$ cat src/rtl/sliced_alu_pkg.sv
// Shared definitions for the sliced ALU: operation codes, status flag codes,
// FSM state encodings and the flag-selection helper.
package sliced_alu_pkg;

   typedef enum logic [2:0] {
      OP_ADD    = 3'b000,
      OP_SUB    = 3'b001,
      OP_AND    = 3'b010,
      OP_OR     = 3'b011,
      OP_XOR    = 3'b100,
      OP_NOT_A  = 3'b101,
      OP_PASS_A = 3'b110,
      OP_PASS_B = 3'b111
   } op_e;

   typedef enum logic [1:0] {
      DEFAULT_FLAG  = 2'b00,
      ZERO_FLAG     = 2'b01,
      OVERFLOW_FLAG = 2'b10,
      NEGATIVE_FLAG = 2'b11
   } flag_e;

   typedef enum logic [1:0] {
      ST_IDLE = 2'b00,
      ST_RUN  = 2'b01,
      ST_DONE = 2'b10
   } state_e;

   function automatic logic is_arith(input op_e op);
      return (op == OP_ADD) || (op == OP_SUB);
   endfunction

   // Carry/borrow outranks zero for the arithmetic ops.
   function automatic flag_e flag_sel(input op_e op, input logic cb, input logic zero);
      flag_e f;
      f = DEFAULT_FLAG;
      case (op)
         OP_ADD:  f = cb ? OVERFLOW_FLAG : (zero ? ZERO_FLAG : DEFAULT_FLAG);
         OP_SUB:  f = cb ? NEGATIVE_FLAG : (zero ? ZERO_FLAG : DEFAULT_FLAG);
         default: f = zero ? ZERO_FLAG : DEFAULT_FLAG;
      endcase
      return f;
   endfunction

endpackage

$ cat src/rtl/sliced_alu_slice.sv
// alu_slice: combinational SLICE_WIDTH-bit ALU slice.
// Ports:
//   a_i, b_i  slice operands
//   op_i      operation code
//   c_i       carry-in (ADD) / borrow-in (SUB)
//   y_o       slice result
//   c_o       carry-out (ADD) / borrow-out (SUB), 0 for logic ops
module alu_slice
   import sliced_alu_pkg::*;
#(
   parameter int SLICE_WIDTH = 4
) (
   input  logic [SLICE_WIDTH-1:0] a_i,
   input  logic [SLICE_WIDTH-1:0] b_i,
   input  op_e                    op_i,
   input  logic                   c_i,
   output logic [SLICE_WIDTH-1:0] y_o,
   output logic                   c_o
);

   logic [SLICE_WIDTH:0] sum;
   logic [SLICE_WIDTH:0] diff;

   // The extra top bit of the widened difference is the borrow out.
   assign sum  = {1'b0, a_i} + {1'b0, b_i} + {{SLICE_WIDTH{1'b0}}, c_i};
   assign diff = {1'b0, a_i} - {1'b0, b_i} - {{SLICE_WIDTH{1'b0}}, c_i};

   always_comb begin
      y_o = '0;
      c_o = 1'b0;
      case (op_i)
         OP_ADD: begin
            y_o = sum[SLICE_WIDTH-1:0];
            c_o = sum[SLICE_WIDTH];
         end
         OP_SUB: begin
            y_o = diff[SLICE_WIDTH-1:0];
            c_o = diff[SLICE_WIDTH];
         end
         OP_AND:    y_o = a_i & b_i;
         OP_OR:     y_o = a_i | b_i;
         OP_XOR:    y_o = a_i ^ b_i;
         OP_NOT_A:  y_o = ~a_i;
         OP_PASS_A: y_o = a_i;
         OP_PASS_B: y_o = b_i;
         default: begin
            y_o = '0;
            c_o = 1'b0;
         end
      endcase
   end

endmodule

$ cat src/rtl/sliced_alu.sv
// sliced_alu: multi-cycle ALU that walks WIDTH-bit operands through a
// SLICE_WIDTH-bit datapath, LSB slice first, one slice per clock. A stored
// carry/borrow and zero state allow chained multi-precision ADD/SUB.
// Ports:
//   clk_i, rst_ni                      clock, synchronous active-low reset
//   in_valid_i / in_ready_o            operand handshake
//   a_i, b_i, op_i                     operands and operation
//   carry_borrow_i, chain_i            carry/borrow-in, or use stored state
//   out_valid_o / out_ready_i          result handshake
//   y_o, carry_borrow_o, status_flag_o result, final carry/borrow, flag code
//
// state | meaning
// IDLE  | ready for operands; accept latches operands and cin
// RUN   | one slice per cycle, carry/borrow registered between slices
// DONE  | result valid and held until out_ready_i
module sliced_alu
   import sliced_alu_pkg::*;
#(
   parameter int WIDTH       = 16,
   parameter int SLICE_WIDTH = 4
) (
   input  logic             clk_i,
   input  logic             rst_ni,
   input  logic             in_valid_i,
   output logic             in_ready_o,
   input  logic [WIDTH-1:0] a_i,
   input  logic [WIDTH-1:0] b_i,
   input  logic [2:0]       op_i,
   input  logic             carry_borrow_i,
   input  logic             chain_i,
   output logic             out_valid_o,
   input  logic             out_ready_i,
   output logic [WIDTH-1:0] y_o,
   output logic             carry_borrow_o,
   output logic [1:0]       status_flag_o
);

   localparam int NSLICES = WIDTH / SLICE_WIDTH;
   localparam int CNT_W   = (NSLICES > 1) ? $clog2(NSLICES) : 1;
   localparam logic [CNT_W-1:0] LAST_CNT = CNT_W'(NSLICES - 1);

   if ((SLICE_WIDTH < 1) || ((WIDTH % SLICE_WIDTH) != 0)) begin : g_bad_width
      $error("sliced_alu: WIDTH must be a non-zero multiple of SLICE_WIDTH");
   end

   state_e state_q, state_d;

   logic [WIDTH-1:0] a_q, a_d;
   logic [WIDTH-1:0] b_q, b_d;
   op_e              op_q, op_d;
   logic             chain_q, chain_d;
   logic             cb_q, cb_d;
   logic [CNT_W-1:0] cnt_q, cnt_d;
   logic             nz_q, nz_d;
   logic [WIDTH-1:0] y_q, y_d;
   logic             cb_out_q, cb_out_d;
   flag_e            flag_q, flag_d;
   logic             st_cb_q, st_cb_d;
   logic             st_zero_q, st_zero_d;

   logic                   load;
   logic                   step;
   logic                   last_slice;
   logic [SLICE_WIDTH-1:0] sl_y;
   logic                   sl_c;
   logic [WIDTH-1:0]       y_shift;
   logic [WIDTH-1:0]       a_shift;
   logic [WIDTH-1:0]       b_shift;
   logic                   zero_fin;

   // ------------------------------------------------------------------
   // FSM
   // ------------------------------------------------------------------
   always_ff @(posedge clk_i) begin
      if (!rst_ni) begin
         state_q <= ST_IDLE;
      end else begin
         state_q <= state_d;
      end
   end

   always_comb begin
      state_d     = state_q;
      load        = 1'b0;
      step        = 1'b0;
      in_ready_o  = 1'b0;
      out_valid_o = 1'b0;
      case (state_q)
         ST_IDLE: begin
            in_ready_o = 1'b1;
            if (in_valid_i) begin
               load    = 1'b1;
               state_d = ST_RUN;
            end
         end
         ST_RUN: begin
            step = 1'b1;
            if (cnt_q == LAST_CNT) begin
               state_d = ST_DONE;
            end
         end
         ST_DONE: begin
            out_valid_o = 1'b1;
            if (out_ready_i) begin
               state_d = ST_IDLE;
            end
         end
         default: state_d = ST_IDLE;
      endcase
   end

   assign last_slice = step && (cnt_q == LAST_CNT);

   // ------------------------------------------------------------------
   // Slice datapath: the current slice always sits in the low bits of the
   // operand shift registers; results enter the result register from the
   // top so that after NSLICES steps the LSB slice has reached bit 0.
   // ------------------------------------------------------------------
   alu_slice #(
      .SLICE_WIDTH(SLICE_WIDTH)
   ) u_slice (
      .a_i  (a_q[SLICE_WIDTH-1:0]),
      .b_i  (b_q[SLICE_WIDTH-1:0]),
      .op_i (op_q),
      .c_i  (cb_q),
      .y_o  (sl_y),
      .c_o  (sl_c)
   );

   if (NSLICES == 1) begin : g_single
      assign y_shift = sl_y;
      assign a_shift = '0;
      assign b_shift = '0;
   end else begin : g_multi
      assign y_shift = {sl_y, y_q[WIDTH-1:SLICE_WIDTH]};
      assign a_shift = {{SLICE_WIDTH{1'b0}}, a_q[WIDTH-1:SLICE_WIDTH]};
      assign b_shift = {{SLICE_WIDTH{1'b0}}, b_q[WIDTH-1:SLICE_WIDTH]};
   end

   // Chained arithmetic is only zero if every earlier word was zero too.
   assign zero_fin = !(nz_q || (|sl_y)) &&
                     (!(chain_q && is_arith(op_q)) || st_zero_q);

   always_comb begin
      a_d       = a_q;
      b_d       = b_q;
      op_d      = op_q;
      chain_d   = chain_q;
      cb_d      = cb_q;
      cnt_d     = cnt_q;
      nz_d      = nz_q;
      y_d       = y_q;
      cb_out_d  = cb_out_q;
      flag_d    = flag_q;
      st_cb_d   = st_cb_q;
      st_zero_d = st_zero_q;
      if (load) begin
         a_d     = a_i;
         b_d     = b_i;
         op_d    = op_e'(op_i);
         chain_d = chain_i;
         cb_d    = chain_i ? st_cb_q : carry_borrow_i;
         cnt_d   = '0;
         nz_d    = 1'b0;
      end else if (step) begin
         a_d   = a_shift;
         b_d   = b_shift;
         cb_d  = sl_c;
         y_d   = y_shift;
         nz_d  = nz_q | (|sl_y);
         cnt_d = cnt_q + 1'b1;
         if (last_slice) begin
            cb_out_d = sl_c;
            flag_d   = flag_sel(op_q, sl_c, zero_fin);
            if (is_arith(op_q)) begin
               st_cb_d   = sl_c;
               st_zero_d = zero_fin;
            end
         end
      end
   end

   always_ff @(posedge clk_i) begin
      if (!rst_ni) begin
         a_q       <= '0;
         b_q       <= '0;
         op_q      <= OP_ADD;
         chain_q   <= 1'b0;
         cb_q      <= 1'b0;
         cnt_q     <= '0;
         nz_q      <= 1'b0;
         y_q       <= '0;
         cb_out_q  <= 1'b0;
         flag_q    <= DEFAULT_FLAG;
         st_cb_q   <= 1'b0;
         st_zero_q <= 1'b1;
      end else begin
         a_q       <= a_d;
         b_q       <= b_d;
         op_q      <= op_d;
         chain_q   <= chain_d;
         cb_q      <= cb_d;
         cnt_q     <= cnt_d;
         nz_q      <= nz_d;
         y_q       <= y_d;
         cb_out_q  <= cb_out_d;
         flag_q    <= flag_d;
         st_cb_q   <= st_cb_d;
         st_zero_q <= st_zero_d;
      end
   end

   assign y_o            = y_q;
   assign carry_borrow_o = cb_out_q;
   assign status_flag_o  = flag_q;

endmodule

$ cat config.mk
export PLATFORM = asap7
export DESIGN_NAME = sliced_alu
export DESIGN_NICKNAME = d
export VERILOG_FILES = /design/src/rtl/sliced_alu_pkg.sv /design/src/rtl/sliced_alu_slice.sv /design/src/rtl/sliced_alu.sv
export SDC_FILE = /design/constraint.sdc
export NUM_CORES = 1
export LEC_CHECK = 0
export BUFFER_PORTS_ARGS = -buffer_cell BUFx2_ASAP7_75t_R
export CAP_MARGIN = 20
export CORE_ASPECT_RATIO = 1.4
export CORE_MARGIN = 3
export CORE_UTILIZATION = 45
export CORNER = WC
export CTS_BUF_LIST = BUFx4_ASAP7_75t_R BUFx8_ASAP7_75t_R BUFx16f_ASAP7_75t_R
export DETAILED_ROUTE_END_ITERATION = 16
export GPL_TIMING_DRIVEN = 1
export PLACE_DENSITY_LB_ADDON = 0.3
export SYNTH_ARGS = -nofsm -noshare
export SYNTH_HDL_FRONTEND = slang
export SYNTH_SLANG_ARGS = --single-unit
$ cat constraint.sdc
# times in ps, capacitances in fF
create_clock -name clk_i -period 523 [get_ports clk_i]
set_input_delay 0 -clock clk_i [delete_from_list [all_inputs] [get_ports clk_i]]
set_output_delay 0 -clock clk_i [all_outputs]
set_load 10 [all_outputs]
$ cat asap7_excerpts/config.mk
# Some lines of asap7/config.mk
# The design's config.mk overrides what is set with ?=.
export DONT_USE_CELLS          = *x1p*_ASAP7* *xp*_ASAP7*
export DONT_USE_CELLS          += SDF* ICG*
export IO_PLACER_H             ?= M4
export IO_PLACER_V             ?= M5
export MIN_ROUTING_LAYER       ?= M2
export MIN_CLK_ROUTING_LAYER   ?= M4
export MAX_ROUTING_LAYER       ?= M7
$ cat asap7_excerpts/tech.lef
# Some lines of asap7/lef/asap7_tech_1x_201209.lef
LAYER M2
  TYPE ROUTING ;
  DIRECTION HORIZONTAL ;
  WIDTH 0.018 ;
  PITCH 0.045 0.036 ;
END M2
LAYER M3
  TYPE ROUTING ;
  DIRECTION VERTICAL ;
  PITCH 0.036 ;
  WIDTH 0.018 ;
END M3
LAYER M4
  TYPE ROUTING ;
  DIRECTION HORIZONTAL ;
  PITCH 0.048 ;
  WIDTH 0.024 ;
END M4
LAYER M5
  TYPE ROUTING ;
  DIRECTION VERTICAL ;
  PITCH 0.048 ;
  WIDTH 0.024 ;
END M5
LAYER M6
  TYPE ROUTING ;
  DIRECTION HORIZONTAL ;
  PITCH 0.064 ;
  WIDTH 0.032 ;
END M6
LAYER M7
  TYPE ROUTING ;
  DIRECTION VERTICAL ;
  PITCH 0.064 ;
  WIDTH 0.032 ;
  TYPE ROUTING ;
  DIRECTION VERTICAL ;
END M7
# Some lines of asap7/lef/asap7sc7p5t_28_R_1x_220121a.lef
SITE asap7sc7p5t
  CLASS CORE ;
  SIZE 0.054 BY 0.270 ;
END asap7sc7p5t
$ cat asap7_excerpts/setRC.tcl
# Some lines of asap7/setRC.tcl
# Resistance in kohm and capacitance in fF, per um of wire. Final timing uses extracted values instead.
set_layer_rc -layer M2 -resistance 4.62311E-02 -capacitance 1.84542E-01
set_layer_rc -layer M3 -resistance 3.63251E-02 -capacitance 1.53955E-01
set_layer_rc -layer M4 -resistance 2.03083E-02 -capacitance 1.89434E-01
set_layer_rc -layer M5 -resistance 1.93005E-02 -capacitance 1.71593E-01
set_layer_rc -layer M6 -resistance 1.18619E-02 -capacitance 1.76146E-01
set_layer_rc -layer M7 -resistance 1.25311E-02 -capacitance 1.47030E-01
set_wire_rc -signal -resistance 3.23151E-02 -capacitance 1.73323E-01
set_wire_rc -clock -resistance 5.13971E-02 -capacitance 1.44549E-01
$ cat asap7_excerpts/cells.lib
/* An excerpt, not the whole library; the values are those that the flow read. Cells: for some kinds
   of gate, the type with the most instances after synthesis of the first run. Some cells of the
   worst setup path after layout of the first run are included. Delay tables are given for some arcs
   of that path. Where several tables fit an arc's edges, the slowest sets its delay; tables that
   set no delay on this path are left out. The other tables are samples, cut to their first index
   points. Units and nominal conditions, the same in each file, are given once. Everything else is
   left out. */
/* asap7/lib/NLDM/asap7sc7p5t_AO_RVT_SS_nldm_211120.lib.gz */
library (asap7sc7p5t_AO_RVT_SS_nldm_211120) {
  delay_model : table_lookup;
  capacitive_load_unit (1,ff);
  leakage_power_unit : "1pW";
  time_unit : "1ps";
  voltage_unit : "1V";
  nom_temperature : 100;
  nom_voltage : 0.63;
  operating_conditions (PVT_0P63V_100C) {
    process : 1;
    temperature : 100;
    voltage : 0.63;
  }
  cell (AO32x1_ASAP7_75t_R) {
    area : 0.11664;
    leakage_power () {
      value : 1602.66;
    }
    pin (Y) {
      direction : output;
      function : "(A1 * A2 * A3) + (B1 * B2)";
      max_capacitance : 46.08;
    }
    pin (A1) {
      direction : input;
      capacitance : 0.466978;
    }
    pin (A2) {
      direction : input;
      capacitance : 0.382854;
    }
    pin (A3) {
      direction : input;
      capacitance : 0.431154;
    }
    pin (B1) {
      direction : input;
      capacitance : 0.415392;
    }
    pin (B2) {
      direction : input;
      capacitance : 0.373094;
    }
  }
}
/* asap7/lib/NLDM/asap7sc7p5t_INVBUF_RVT_SS_nldm_220122.lib.gz */
library (asap7sc7p5t_INVBUF_RVT_SS_nldm_211120) {
  cell (BUFx2_ASAP7_75t_R) {
    area : 0.0729;
    leakage_power () {
      value : 1885.9;
    }
    pin (Y) {
      direction : output;
      function : "A";
      max_capacitance : 92.16;
    }
    pin (A) {
      direction : input;
      capacitance : 0.5065;
    }
  }
  cell (INVx1_ASAP7_75t_R) {
    area : 0.04374;
    leakage_power () {
      value : 707.158;
    }
    pin (Y) {
      direction : output;
      function : "!A";
      max_capacitance : 46.08;
    }
    pin (A) {
      direction : input;
      capacitance : 0.578766;
    }
  }
}
/* asap7/lib/NLDM/asap7sc7p5t_OA_RVT_SS_nldm_211120.lib.gz */
library (asap7sc7p5t_OA_RVT_SS_nldm_211120) {
  lu_table_template (delay_template_7x7_x1) {
    variable_1 : input_net_transition;
    variable_2 : total_output_net_capacitance;
  }
  cell (OA21x2_ASAP7_75t_R) {
    area : 0.10206;
    leakage_power () {
      value : 2495.68;
    }
    pin (Y) {
      direction : output;
      function : "(A1 * B) + (A2 * B)";
      max_capacitance : 92.16;
    }
    pin (A1) {
      direction : input;
      capacitance : 0.513005;
    }
    pin (A2) {
      direction : input;
      capacitance : 0.542924;
    }
    pin (B) {
      direction : input;
      capacitance : 0.531608;
    }
  }
  cell (OAI22x1_ASAP7_75t_R) {
    area : 0.1458;
    pin (Y) {
      direction : output;
      function : "(!A1 * !A2) + (!B1 * !B2)";
      max_capacitance : 46.08;
      timing () {
        related_pin : "B1";
        timing_sense : negative_unate;
        timing_type : combinational;
        when : "(A1 * A2 * !B2)";
        cell_rise (delay_template_7x7_x1) {
          index_1 ("5, 10, 20, 40, 80, 160, 320");
          index_2 ("0.72, 1.44, 2.88, 5.76, 11.52, 23.04, 46.08");
          values ( \
            "17.5469, 22.1594, 31.334, 49.6204, 86.1045, 159.027, 304.775", \
            "18.8834, 23.5137, 32.7026, 51.0066, 87.5081, 160.437, 306.186", \
            "21.4183, 26.0464, 35.296, 53.5923, 90.1207, 163.023, 308.798", \
            "25.8588, 31.0012, 40.3159, 58.6152, 95.2696, 168.06, 313.932", \
            "32.1424, 38.3522, 49.3085, 68.9248, 105.445, 177.841, 324.099", \
            "40.5067, 48.3153, 62.1401, 85.7959, 125.203, 198.201, 343.724", \
            "52.0339, 62.1204, 79.6575, 108.996, 157.703, 239.497, 384.54" \
          );
        }
      }
    }
    pin (A1) {
      direction : input;
      capacitance : 0.986373;
    }
    pin (A2) {
      direction : input;
      capacitance : 1.12479;
    }
    pin (B1) {
      direction : input;
      capacitance : 0.900174;
    }
    pin (B2) {
      direction : input;
      capacitance : 1.03847;
    }
  }
}
/* asap7/lib/NLDM/asap7sc7p5t_SEQ_RVT_SS_nldm_220123.lib */
library (asap7sc7p5t_SEQ_RVT_SS_nldm_220123) {
  power_lut_template (passive_power_template_7x1) {
    variable_1 : input_transition_time;
  }
  cell (DFFHQNx1_ASAP7_75t_R) {
    area : 0.2916;
    leakage_power () {
      value : 3148.24;
    }
    pin (QN) {
      direction : output;
      function : "IQN";
      max_capacitance : 46.08;
    }
    pin (CLK) {
      direction : input;
      capacitance : 0.446638;
      internal_power () {
        when : "(!D * !QN)";
        fall_power (passive_power_template_7x1) {
          index_1 ("5, 10, 20");
          values ( \
            "0.451302, 0.449199, 0.445102" \
          );
        }
      }
    }
    pin (D) {
      direction : input;
      capacitance : 0.524726;
    }
    ff (IQN,IQNN) {
      clocked_on : "CLK";
      next_state : "!D";
    }
  }
}
/* asap7/lib/NLDM/asap7sc7p5t_SIMPLE_RVT_SS_nldm_211120.lib.gz */
library (asap7sc7p5t_SIMPLE_RVT_SS_nldm_211120) {
  lu_table_template (delay_template_7x7_x1) {
    variable_1 : input_net_transition;
    variable_2 : total_output_net_capacitance;
  }
  cell (OR5x1_ASAP7_75t_R) {
    area : 0.11664;
    pin (Y) {
      direction : output;
      function : "(A) + (B) + (C) + (D) + (E)";
      max_capacitance : 46.08;
      timing () {
        related_pin : "D";
        timing_sense : positive_unate;
        timing_type : combinational;
        cell_fall (delay_template_7x7_x1) {
          index_1 ("5, 10, 20, 40, 80, 160, 320");
          index_2 ("0.72, 1.44, 2.88, 5.76, 11.52, 23.04, 46.08");
          values ( \
            "69.546, 76.6316, 87.8139, 105.88, 136.812, 193.92, 305.612", \
            "70.6704, 77.7571, 88.9359, 107.023, 137.926, 195.044, 306.767", \
            "72.6214, 79.7066, 90.896, 108.955, 139.894, 196.992, 308.696", \
            "75.9131, 82.9926, 94.1743, 112.245, 143.154, 200.287, 311.997", \
            "81.584, 88.6694, 99.8168, 117.873, 148.839, 205.947, 317.661", \
            "89.0666, 96.4455, 108.16, 126.682, 158.154, 215.469, 327.197", \
            "99.0578, 106.962, 119.133, 138.457, 170.528, 228.652, 341.015" \
          );
        }
      }
    }
    pin (A) {
      direction : input;
      capacitance : 0.483058;
    }
    pin (B) {
      direction : input;
      capacitance : 0.434739;
    }
    pin (C) {
      direction : input;
      capacitance : 0.433194;
    }
    pin (D) {
      direction : input;
      capacitance : 0.434474;
    }
    pin (E) {
      direction : input;
      capacitance : 0.47167;
    }
  }
}
The excerpt's cells in the synthesized netlist of the first run:

Cells by type
* INVx1: count 63, area of all instances 2.756 µm²
* DFFHQNx1: count 62, area of all instances 18.079 µm²
* BUFx2: count 50, area of all instances 3.645 µm²
* OA21x2: count 33, area of all instances 3.368 µm²
* AO32x1: count 26, area of all instances 3.033 µm²
* OAI22x1: count 1, area of all instances 0.146 µm²
* OR5x1: count 1, area of all instances 0.117 µm²
* types not in the excerpt (24): count 181, area of all instances 19.260 µm²
* total: count 417, area of all instances 50.403 µm²

Slew, load and delay along the final worst setup path of the first run:

Loads are pin plus wire capacitance. Wire resistance can move a delay away from a plain table lookup.

* path type: reg2reg
* clock arrival at the launching flip-flop: 88.0 ps

Arc by arc
* DFFHQNx1: pins CLK to QN, edge in and out rise to fall, wire delay to the input 0.0 ps, slew at the input 30.6 ps, fanout 3, output load 3.44 fF, cell delay 103.0 ps, output arrival 191.0 ps
* INVx2: pins A to Y, edge in and out fall to rise, wire delay to the input 0.2 ps, slew at the input 61.1 ps, fanout 2, output load 2.30 fF, cell delay 27.2 ps, output arrival 218.4 ps
* FAx1: pins CI to CON, edge in and out rise to fall, wire delay to the input 0.2 ps, slew at the input 33.0 ps, fanout 1, output load 1.78 fF, cell delay 38.8 ps, output arrival 257.4 ps
* FAx1: pins A to CON, edge in and out fall to rise, wire delay to the input 0.1 ps, slew at the input 53.5 ps, fanout 1, output load 1.55 fF, cell delay 53.1 ps, output arrival 310.5 ps
* FAx1: pins CON to SN, edge in and out rise to fall, wire delay to the input 0.0 ps, slew at the input 87.5 ps, fanout 1, output load 0.63 fF, cell delay 31.9 ps, output arrival 342.4 ps
* AND3x1: pins B to Y, edge in and out fall to fall, wire delay to the input 0.1 ps, slew at the input 51.9 ps, fanout 1, output load 0.56 fF, cell delay 34.5 ps, output arrival 377.0 ps
* AO221x1: pins C to Y, edge in and out fall to fall, wire delay to the input 0.0 ps, slew at the input 12.0 ps, fanout 2, output load 1.07 fF, cell delay 48.9 ps, output arrival 425.9 ps
* OR5x1: pins D to Y, edge in and out fall to fall, wire delay to the input 0.1 ps, slew at the input 22.7 ps, fanout 2, output load 1.51 fF, cell delay 80.6 ps, output arrival 506.6 ps
* OR4x1: pins A to Y, edge in and out fall to fall, wire delay to the input 0.2 ps, slew at the input 35.0 ps, fanout 1, output load 0.97 fF, cell delay 58.2 ps, output arrival 565.0 ps
* OAI22x1: pins B1 to Y, edge in and out fall to rise, wire delay to the input 0.1 ps, slew at the input 24.8 ps, fanout 1, output load 0.61 fF, cell delay 21.7 ps, output arrival 586.8 ps

* arrival: 586.9 ps
* required time: 589.8 ps
* slack: 2.9 ps

==> flow_summary.yaml, run 1 <==
outcome:
  status: "finished clean"
setup_path:
  criticalPathCategory: "flip-flop to flip-flop"
  worstPathArrival_ps: 587
  ff2ff_setup_slack_ps: 3
  worstRegToRegCells: 8
  crit_fanout: 3
  start_kind: "flip-flop"
  timing.rr.end: "status_flag_o[0]$_SDFFE_PN0P_"
  required_ps: 590
  cp-end-kind: "flip-flop"
  reg2reg_from: "a_q[0]$_SDFFE_PN0P_"
cts:
  numCtsBuffers: 9
  clk_pin_slew_ps: 31
  cts-htree-levels: 3
  max-clock-path-buffers: 2
  cts_sinks: 62
  clock_latency_ps: 89
  cts_tree: "built"
  cts_root_buf: "BUFx4"
timing:
  post-route-period-util_pct: 99.4
  rsz0062_at_grt: "yes"
  slew_headroom_pct: 34.3
  worst_slew_pin_slew_ps: 210
  hold_ws_ps: 6.66
  drv_slew: 0
  fmax_mhz: 1920
  fin_worst_skew_ps: 5.03
  fin_ws_ps: 2.91
  hold_viol: 0
  setup_viol: 0
  final.min_clock_period_ps: 520
floorplan:
  die_h_um: 18.5
  die_x_um: 14.9
  start_util_pct: 46.6
  ios: 62
  core_sq_um: 108
  fp-row-count: 45
  fp.dieArea_sq_um: 277
grt:
  overflow: 0
  grt_pass1_wl_mm: 1.87
  grt_max_degree: 53
  grt_pass1_vias: 3879
  grt_usage_pct: 5.17
worst_hold_path:
  min_from: "carry_borrow_i"
  holdCritPathClass: "input port to flip-flop"
  hold_depth: 5
  min_to: "cb_q$_SDFFE_PN0P_"
pwr:
  ir_drop_uv: 1430
  p_per_area_nw_per_um2: 4490
  p_leak_nw: 754
  power_mw: 0.282
final_layout:
  area_growth_pct: 24.7
  final_core_util_pct: 58.1
  num_antenna_cells: 0
  nFillCells: 554
  fin_area_sq_um: 62.9
  final_nets: 589
  drive_gt1_share_pct: 50.2
yosys:
  synth_seq_cells: 62
  synthesis.area_sq_um: 50.4
  yosysTopAreaCell: "DFFHQNx1"
  synth_seq_area_share_pct: 35.9
  synth.area.top_cells: "DFFHQNx1 (36%), BUFx2 (7.2%), OA21x2 (6.7%)"
  synthMostInstantiatedCell: "INVx1"
  ys.flop_type: "DFFHQNx1"
  synth_top_area_share_pct: 35.9
  async_flop_share_pct: 0
  synth.yosys.warnings: 1
  postSynthCellCount: 417
  synth_common_cells: "INVx1 (63), DFFHQNx1 (62), BUFx2 (50)"
  synthDistinctLibCells: 31
  syn_avg_cell_area_sq_um: 0.121
  synth_fp_nets: 464
routing:
  antenna_left: 0
  drtPass1Iterations: 4
  wire_per_inst_um: 1.89
  top_layer_used: "M5"
  drt_first_iter_violations: 114
  wl_m3_um: 586
  vias: 4039
  m4_length_um: 155
  drcViolationCount: 0
  vias_per_cell: 6.35
  wl_mm: 1.21
  m2_length_um: 393
place:
  place_hpwl_um: 853
  place_ws_ps: -6.72
  gp_congestion: 0.602
  io_buffers: 61
  postPlaceCellArea_sq_um: 54.9
run:
  maxCapViolCount: 0
-- critical path: stages (launching register included) --
cell and delay [ps]:
DFFHQNx1 103, INVx2 27, FAx1 39, FAx1 85, AND3x1 34, AO221x1 49
OR5x1 81, OR4x1 58, OAI22x1 22
-- per-layer routing --
metal / global-route usage [%] / up-vias
M3: 10.5 / 252
M4: 3.03 / 50
M6: 0 / 0
M5: 2.24 / 0
M1: - / 1635
M2: 9.51 / 2102
M7: 0 / -
-- power breakdown --
part	leakage (nW)	total (mW)	switching, mW	internal [mW]
Combinational	560	0.0818	0.0419	0.0394
Clock	25.0	0.0754	0.0392	0.0362
Sequential	169	0.125	0.00524	0.120
Total	754	0.282	0.0863	0.195
-- state kept, by name, indices dropped and copies added (netlist names), 2 cells and up --
| signal | count |
|---|---|
| a_q | 16 |
| b_q | 16 |
| y_o | 16 |
| cnt_q | 2 |
| state_q | 2 |
| op_q | 3 |
-- cells in the final DEF (no fill, tap or decap), types with 7 or more instances in the layout --
| cell type | count |
|---|---|
| AND2x2 | 7 |
| AND3x1 | 8 |
| AO21x1 | 23 |
| AO32x1 | 26 |
| AOI21x1 | 10 |
| BUFx2 | 163 |
| BUFx4 | 9 |
| DFFHQNx1 | 61 |
| INVx1 | 59 |
| INVx2 | 8 |
| NAND2x1 | 24 |
| NOR2x1 | 26 |
| OA211x2 | 26 |
| OA21x2 | 33 |
| OR3x1 | 14 |
-- area by class of cell --
| class | instances | area, sq um | share of cell area [%] |
|---|---|---|---|
| clock buffers | 11 | 1.27 | 2.02 |
| repair buffers | 168 | 12.4 | 19.7 |
| clock inverters | 4 | 0.262 | 0.418 |
| well taps | 90 | 2.62 | 4.18 |
| inverters | 65 | 2.93 | 4.66 |
| flip-flops and latches | 62 | 18.1 | 28.8 |
| multi-input cells | 236 | 25.3 | 40.2 |
-- repair_timing --
item	in CTS	in global routing
endpoints found under the hold margin	39	4
hold buffers	82	4
pin swaps	1	5
gates resized for setup	1	1
endpoints found under the setup margin	2	6
setup buffers	1	1
-- metrics by stage --
stage	instances	setup TNS [ps]
final	636	0
after global routing	636	-55.7
after CTS	631	-1.86
after detailed placement	533	-6.72
after global placement	533	0
after floorplan	417	-121
-- cells by family (layout without fill, tap and decap cells) --
| family | Yosys count | count (layout) | share of synthesized area [%] |
|---|---|---|---|
| AOI/OAI and AO/OA | 134 | 134 | 30.2 |
| and+or+nand+nor | 90 | 90 | 15.8 |
| buffers and inverters | 119 | 248 | 14.0 |
| DFF | 62 | 62 | 35.9 |
| adders and majority gates | 9 | 9 | 3.21 |
| xor gates and xnor gates | 3 | 3 | 0.955 |
-- how the worst max path moves through the flow --
stage,startpoint,endpoint,slack (ps),cells after the start
2_1_floorplan,b_q[0]$_SDFFE_PN0P_,y_o[14]$_SDFFE_PN0P_,-43,11
3_3_place_gp,a_q[0]$_SDFFE_PN0P_,status_flag_o[0]$_SDFFE_PN0P_,8,8
3_5_place_dp,cb_q$_SDFFE_PN0P_,status_flag_o[0]$_SDFFE_PN0P_,-7,10
4_1_cts,b_q[0]$_SDFFE_PN0P_,status_flag_o[0]$_SDFFE_PN0P_,-2,10
5_1_grt,b_q[0]$_SDFFE_PN0P_,status_flag_o[0]$_SDFFE_PN0P_,-21,10
6_report,a_q[0]$_SDFFE_PN0P_,status_flag_o[0]$_SDFFE_PN0P_,3,8
Power figures use the tool's default switching activity.
==> inputs of run 2 (changes only) <==
Settings changed: SETUP_SLACK_MARGIN from default to 5.0.
==> run 2 against run 1 <==
- critical path type unchanged
- routed wire length is 0.41% higher
- critical path depth increased by 2
- via count rose by 0.30%
==> flow_summary.yaml, run 2 (same netlist as run 1, synthesis figures left out) <==
setup_path:
  cp_num_cells: 10
  cp_top_family: "adder cells"
  cp_cell_sequence: "INVx2, FAx1, INVx1, FAx1, INVx1, FAx1, OR3x1, AND4x1, OR4x1, OAI22x1"
  crit_buf_inv: 3
  max_stage_delay_ps: 88
  worstRegToRegCells: 10
  required_ps: 589
  crit_fanout: 3
  cpMaxStageDelayCell: "DFFHQNx1"
  cp-end-kind: "flip-flop"
  criticalPathCategory: "flip-flop to flip-flop"
  cp_common_cell: "FAx1"
  worstPathArrival_ps: 587
  ff2ff_setup_slack_ps: 2
  start_kind: "flip-flop"
run:
  maxCapViolCount: 0
place:
  io_buffers: 61
  gp_congestion: 0.602
  dp_cells: 533
  place_hpwl_um: 853
  place_ws_ps: -6.72
grt:
  grt_pass1_wl_mm: 1.87
  grt_pass1_vias: 3879
  overflow: 0
  grt_max_degree: 53
  grt_usage_pct: 5.17
floorplan:
  fp.dieArea_sq_um: 277
  core_sq_um: 108
  start_util_pct: 46.6
  die_h_um: 18.5
  die_x_um: 14.9
  ios: 62
  fp-row-count: 45
cts:
  clock_latency_ps: 89
  max-clock-path-buffers: 2
  cts_root_buf: "BUFx4"
  numCtsBuffers: 9
  cts_tree: "built"
  clk_pin_slew_ps: 31
  cts_sinks: 62
  cts-htree-levels: 3
timing:
  fmax_mhz: 1920
  post-route-period-util_pct: 99.6
  drv_slew: 0
  fin_setup_tns_ps: 0
  rsz0062_at_grt: "yes"
  final.min_clock_period_ps: 521
  setup_viol: 0
  worst_slew_pin_slew_ps: 207
  fin_worst_skew_ps: 4.99
  hold_viol: 0
  fin_ws_ps: 1.89
  slew_headroom_pct: 35.2
final_layout:
  final_core_util_pct: 58.1
  final_nets: 589
  finalNonFillerCells: 636
  drive_gt1_share_pct: 50.2
  num_antenna_cells: 0
  mostFrequentLayoutCells: "BUFx2 (163), DFFHQNx1 (61), INVx1 (59)"
  area_growth_pct: 24.8
  final_common_cell: "BUFx2"
routing:
  wire_per_inst_um: 1.90
  wl_mm: 1.21
  drtPass1Iterations: 4
  antenna_left: 0
  drt_first_iter_violations: 121
  vias_per_cell: 6.37
  drcViolationCount: 0
  vias: 4051
pwr:
  ir_drop_uv: 1430
  p_leak_nw: 755
  p_per_area_nw_per_um2: 4490
  power_mw: 0.283
outcome:
  status: "finished clean"
worst_hold_path:
  hold_depth: 4
  holdCritPathClass: "input port to flip-flop"
## run 2: cell count changes in the layout (fill, tap and decap cells not counted)
cell | before | now
AND2x4 | 0 | 1
AND2x2 | 7 | 6
## run 2: metrics by stage
step | instance area (sq um) | hold slack (ps)
floorplan | 50.5 | 15.0
global placement | 54.9 | 42.7
detailed placement | 54.9 | 43.4
CTS | 62.5 | 0.669
global route | 62.9 | 5.86
finish | 62.9 | 6.97
## run 2: per-layer routing
| layer | wire length [um] | global-route usage (%) |
|---|---|---|
| M7 | 0 | 0 |
| M6 | 0 | 0 |
| M5 | 71 | 2.24 |
| M4 | 151 | 3.03 |
| M3 | 590 | 10.5 |
| M2 | 396 | 9.51 |
## run 2: path summary, 6_finish.rpt
path                                    to            startpoint
max          status_flag_o[0]$_SDFFE_PN0P_   b_q[0]$_SDFFE_PN0P_
min                    b_q[2]$_SDFFE_PN0P_                b_i[2]
max reg2reg  status_flag_o[0]$_SDFFE_PN0P_   b_q[0]$_SDFFE_PN0P_
min reg2reg           b_q[14]$_SDFFE_PN0P_  b_q[14]$_SDFFE_PN0P_
## run 2: cell type report
cell class | count | area, sq um
Clock buffer | 11 | 1.27
Clock inverter | 4 | 0.262
Fill cell | 553 | 45.3
Inverter | 65 | 2.93
Multi-Input combinational cell | 236 | 25.4
Sequential cell | 62 | 18.1
Tap cell | 90 | 2.62
Timing Repair Buffer | 168 | 12.4
## run 2: power breakdown
group / total (mW) / switching, mW / internal (mW) / leakage (nW)
sequential: 0.125 / 0.00524 / 0.120 / 169
clock: 0.0754 / 0.0392 / 0.0362 / 25.0
combinational: 0.0823 / 0.0420 / 0.0397 / 562
## run 2: tightest hold or removal path, delay by kind of cell
family                 cells  cell delay [ps]
AOI/OAI and AO/OA          2               68
buffers and inverters      2               49
## run 2: what timing repair did
action / 4_1_cts / 5_1_grt
gates cloned: 0 / 0
pin swaps: 1 / 5
hold buffers: 82 / 4
setup buffers: 1 / 1
setup endpoints to repair: 3 / 6
endpoints found under the hold margin: 39 / 4
resized for setup: 1 / 2
==> inputs of run 3 (changes only) <==
Settings changed: CAP_MARGIN 20 to 30, CELL_PAD_IN_SITES_DETAIL_PLACEMENT from default to 1, CELL_PAD_IN_SITES_GLOBAL_PLACEMENT from default to 1, CORE_UTILIZATION 45 to 40.
==> run 3 against run 2 <==
- the run now ends with negative setup slack unresolved
- worst setup slack lost 4.5 ps
- flip-flop and latch count is the same
- sequential power is essentially flat
- critical path depth is the same
- critical path type unchanged
==> flow_summary.yaml, run 3 (same netlist as run 1, synthesis figures left out) <==
place:
  io_buffers: 61
  dp_cells: 538
  gp_congestion: 0.568
  place_hpwl_um: 925
final_layout:
  regArea_sq_um: 18.1
  finalNonFillerCells: 648
  area_growth_pct: 26.6
  multi_input_area_sq_um: 25.4
  mostFrequentLayoutCells: "BUFx2 (167), DFFHQNx1 (61), INVx1 (59)"
  num_antenna_cells: 0
  final_common_cell: "BUFx2"
  final_nets: 594
  nFillCells: 924
  final_core_util_pct: 52.1
  drive_gt1_share_pct: 50.7
grt:
  grt_max_degree: 47
  grt_usage_pct: 5.58
  overflow: 0
  grt_pass1_vias: 4155
  grt_pass1_wl_mm: 2.15
setup_path:
  criticalPathCategory: "flip-flop to flip-flop"
  cp_common_cell: "FAx1"
  ff2ff_setup_slack_ps: -3
  crit_fanout: 3
  reg2reg_from: "b_q[0]$_SDFFE_PN0P_"
  timing.rr.end: "status_flag_o[0]$_SDFFE_PN0P_"
  worstRegToRegCells: 10
  required_ps: 593
  start_kind: "flip-flop"
  cp_cell_sequence: "INVx2, FAx1, INVx1, FAx1, INVx1, FAx1, OR3x1, AND4x1, OR4x1, OAI22x1"
  cp-end-kind: "flip-flop"
  worstPathArrival_ps: 596
  cp-startpoint: "b_q[0]$_SDFFE_PN0P_"
  max_stage_delay_ps: 89
  cpMaxStageDelayCell: "DFFHQNx1"
outcome:
  violations: "negative setup slack"
  status: "finished, violations left"
cts:
  clock_latency_ps: 91
  clk_pin_slew_ps: 30
  numCtsBuffers: 9
  cts_tree: "built"
  cts_sinks: 62
  cts-htree-levels: 3
  max-clock-path-buffers: 2
  cts_root_buf: "BUFx4"
timing:
  slew_headroom_pct: 31.4
  fmax_mhz: 1900
  fin_worst_skew_ps: 6.80
  rsz0062_at_grt: "yes"
  fin_ws_ps: -2.64
  drv_slew: 0
  post-route-period-util_pct: 101
  setup_viol: 3
  final.min_clock_period_ps: 526
  hold_viol: 0
  worst_slew_pin_slew_ps: 220
routing:
  wl_mm: 1.40
  drt_first_iter_violations: 76
  wire_per_inst_um: 2.16
  drtPass1Iterations: 4
  antenna_left: 0
  vias: 4164
  vias_per_cell: 6.43
  drcViolationCount: 0
floorplan:
  die_h_um: 19.3
  start_util_pct: 41.2
  die_x_um: 15.5
  ios: 62
  fp-row-count: 48
  fp.dieArea_sq_um: 299
  core_sq_um: 122
worst_hold_path:
  min_from: "chain_i"
  holdCritPathClass: "input port to flip-flop"
  hold_depth: 4
  min_to: "chain_q$_SDFFE_PN0P_"
pwr:
  p_per_area_nw_per_um2: 4620
  ir_drop_uv: 1390
  p_leak_nw: 772
run:
  maxCapViolCount: 0
[run 3: worst max-delay path by stage]
stage | slack (ps) | to | cells past startpoint
6_report | -3 | status_flag_o[0]$_SDFFE_PN0P_ | 10
5_1_grt | -22 | y_o[14]$_SDFFE_PN0P_ | 8
4_1_cts | -7 | status_flag_o[0]$_SDFFE_PN0P_ | 10
3_5_place_dp | -16 | status_flag_o[0]$_SDFFE_PN0P_ | 10
3_3_place_gp | 0.6 | status_flag_o[0]$_SDFFE_PN0P_ | 10
2_1_floorplan | -43 | y_o[14]$_SDFFE_PN0P_ | 11
[run 3: what timing repair did]
action                                  4_1_cts  5_1_grt
hold endpoints to repair                     40        3
setup buffers                                 4        2
endpoints found under the setup margin        6        8
resized for setup                             2        1
hold buffers                                 85        3
pin swaps                                     7        4
cloned                                        0        0
[run 3: area by class of cell]
cell class                 count  area share (%)
clock buffer                  13            2.54
clock inverter                 3           0.274
inverter                      65            4.59
multi-input combinational    236            39.7
sequential                    62            28.4
tap                           96            4.39
timing repair buffer         173            20.1
[run 3: where the power goes]
group | leakage [nW] | switching [mW] | internal [mW] | total [mW]
combinational | 573 | 0.0428 | 0.0403 | 0.0836
sequential | 169 | 0.00547 | 0.119 | 0.125
clock | 30.6 | 0.0405 | 0.0456 | 0.0861
[run 3: layer usage]
metal  track usage, %  wire, um
M2               9.83       464
M3               12.8       766
M4               2.56       120
M5               1.60        51
M6                  0         0
M7                  0         0
[run 3: worst max-delay path, delay by kind of cell (launching register included)]
kind	cells	cell delay, ps
AOI/OAI and AO/OA	1	22
adders and majority gates	3	161
buffers and inverters	3	91
DFF	1	89
and+or+nand+nor	3	144
[run 3: per-stage QoR]
step,instance area [sq um],hold WS (ps),setup TNS [ps],power (mW),worst slack (ps)
2_1_floorplan,50.5,15.0,-121,0.191,-43.2
3_3_place_gp,55.0,42.4,0,0.201,0.610
3_5_place_dp,55.0,43.4,-27.5,0.202,-16.0
4_1_cts,63.4,0.0267,-11.2,0.294,-6.99
5_1_grt,63.8,-0.0241,-109,0.304,-21.5
6_report,63.8,2.54,-7.42,0.295,-2.64
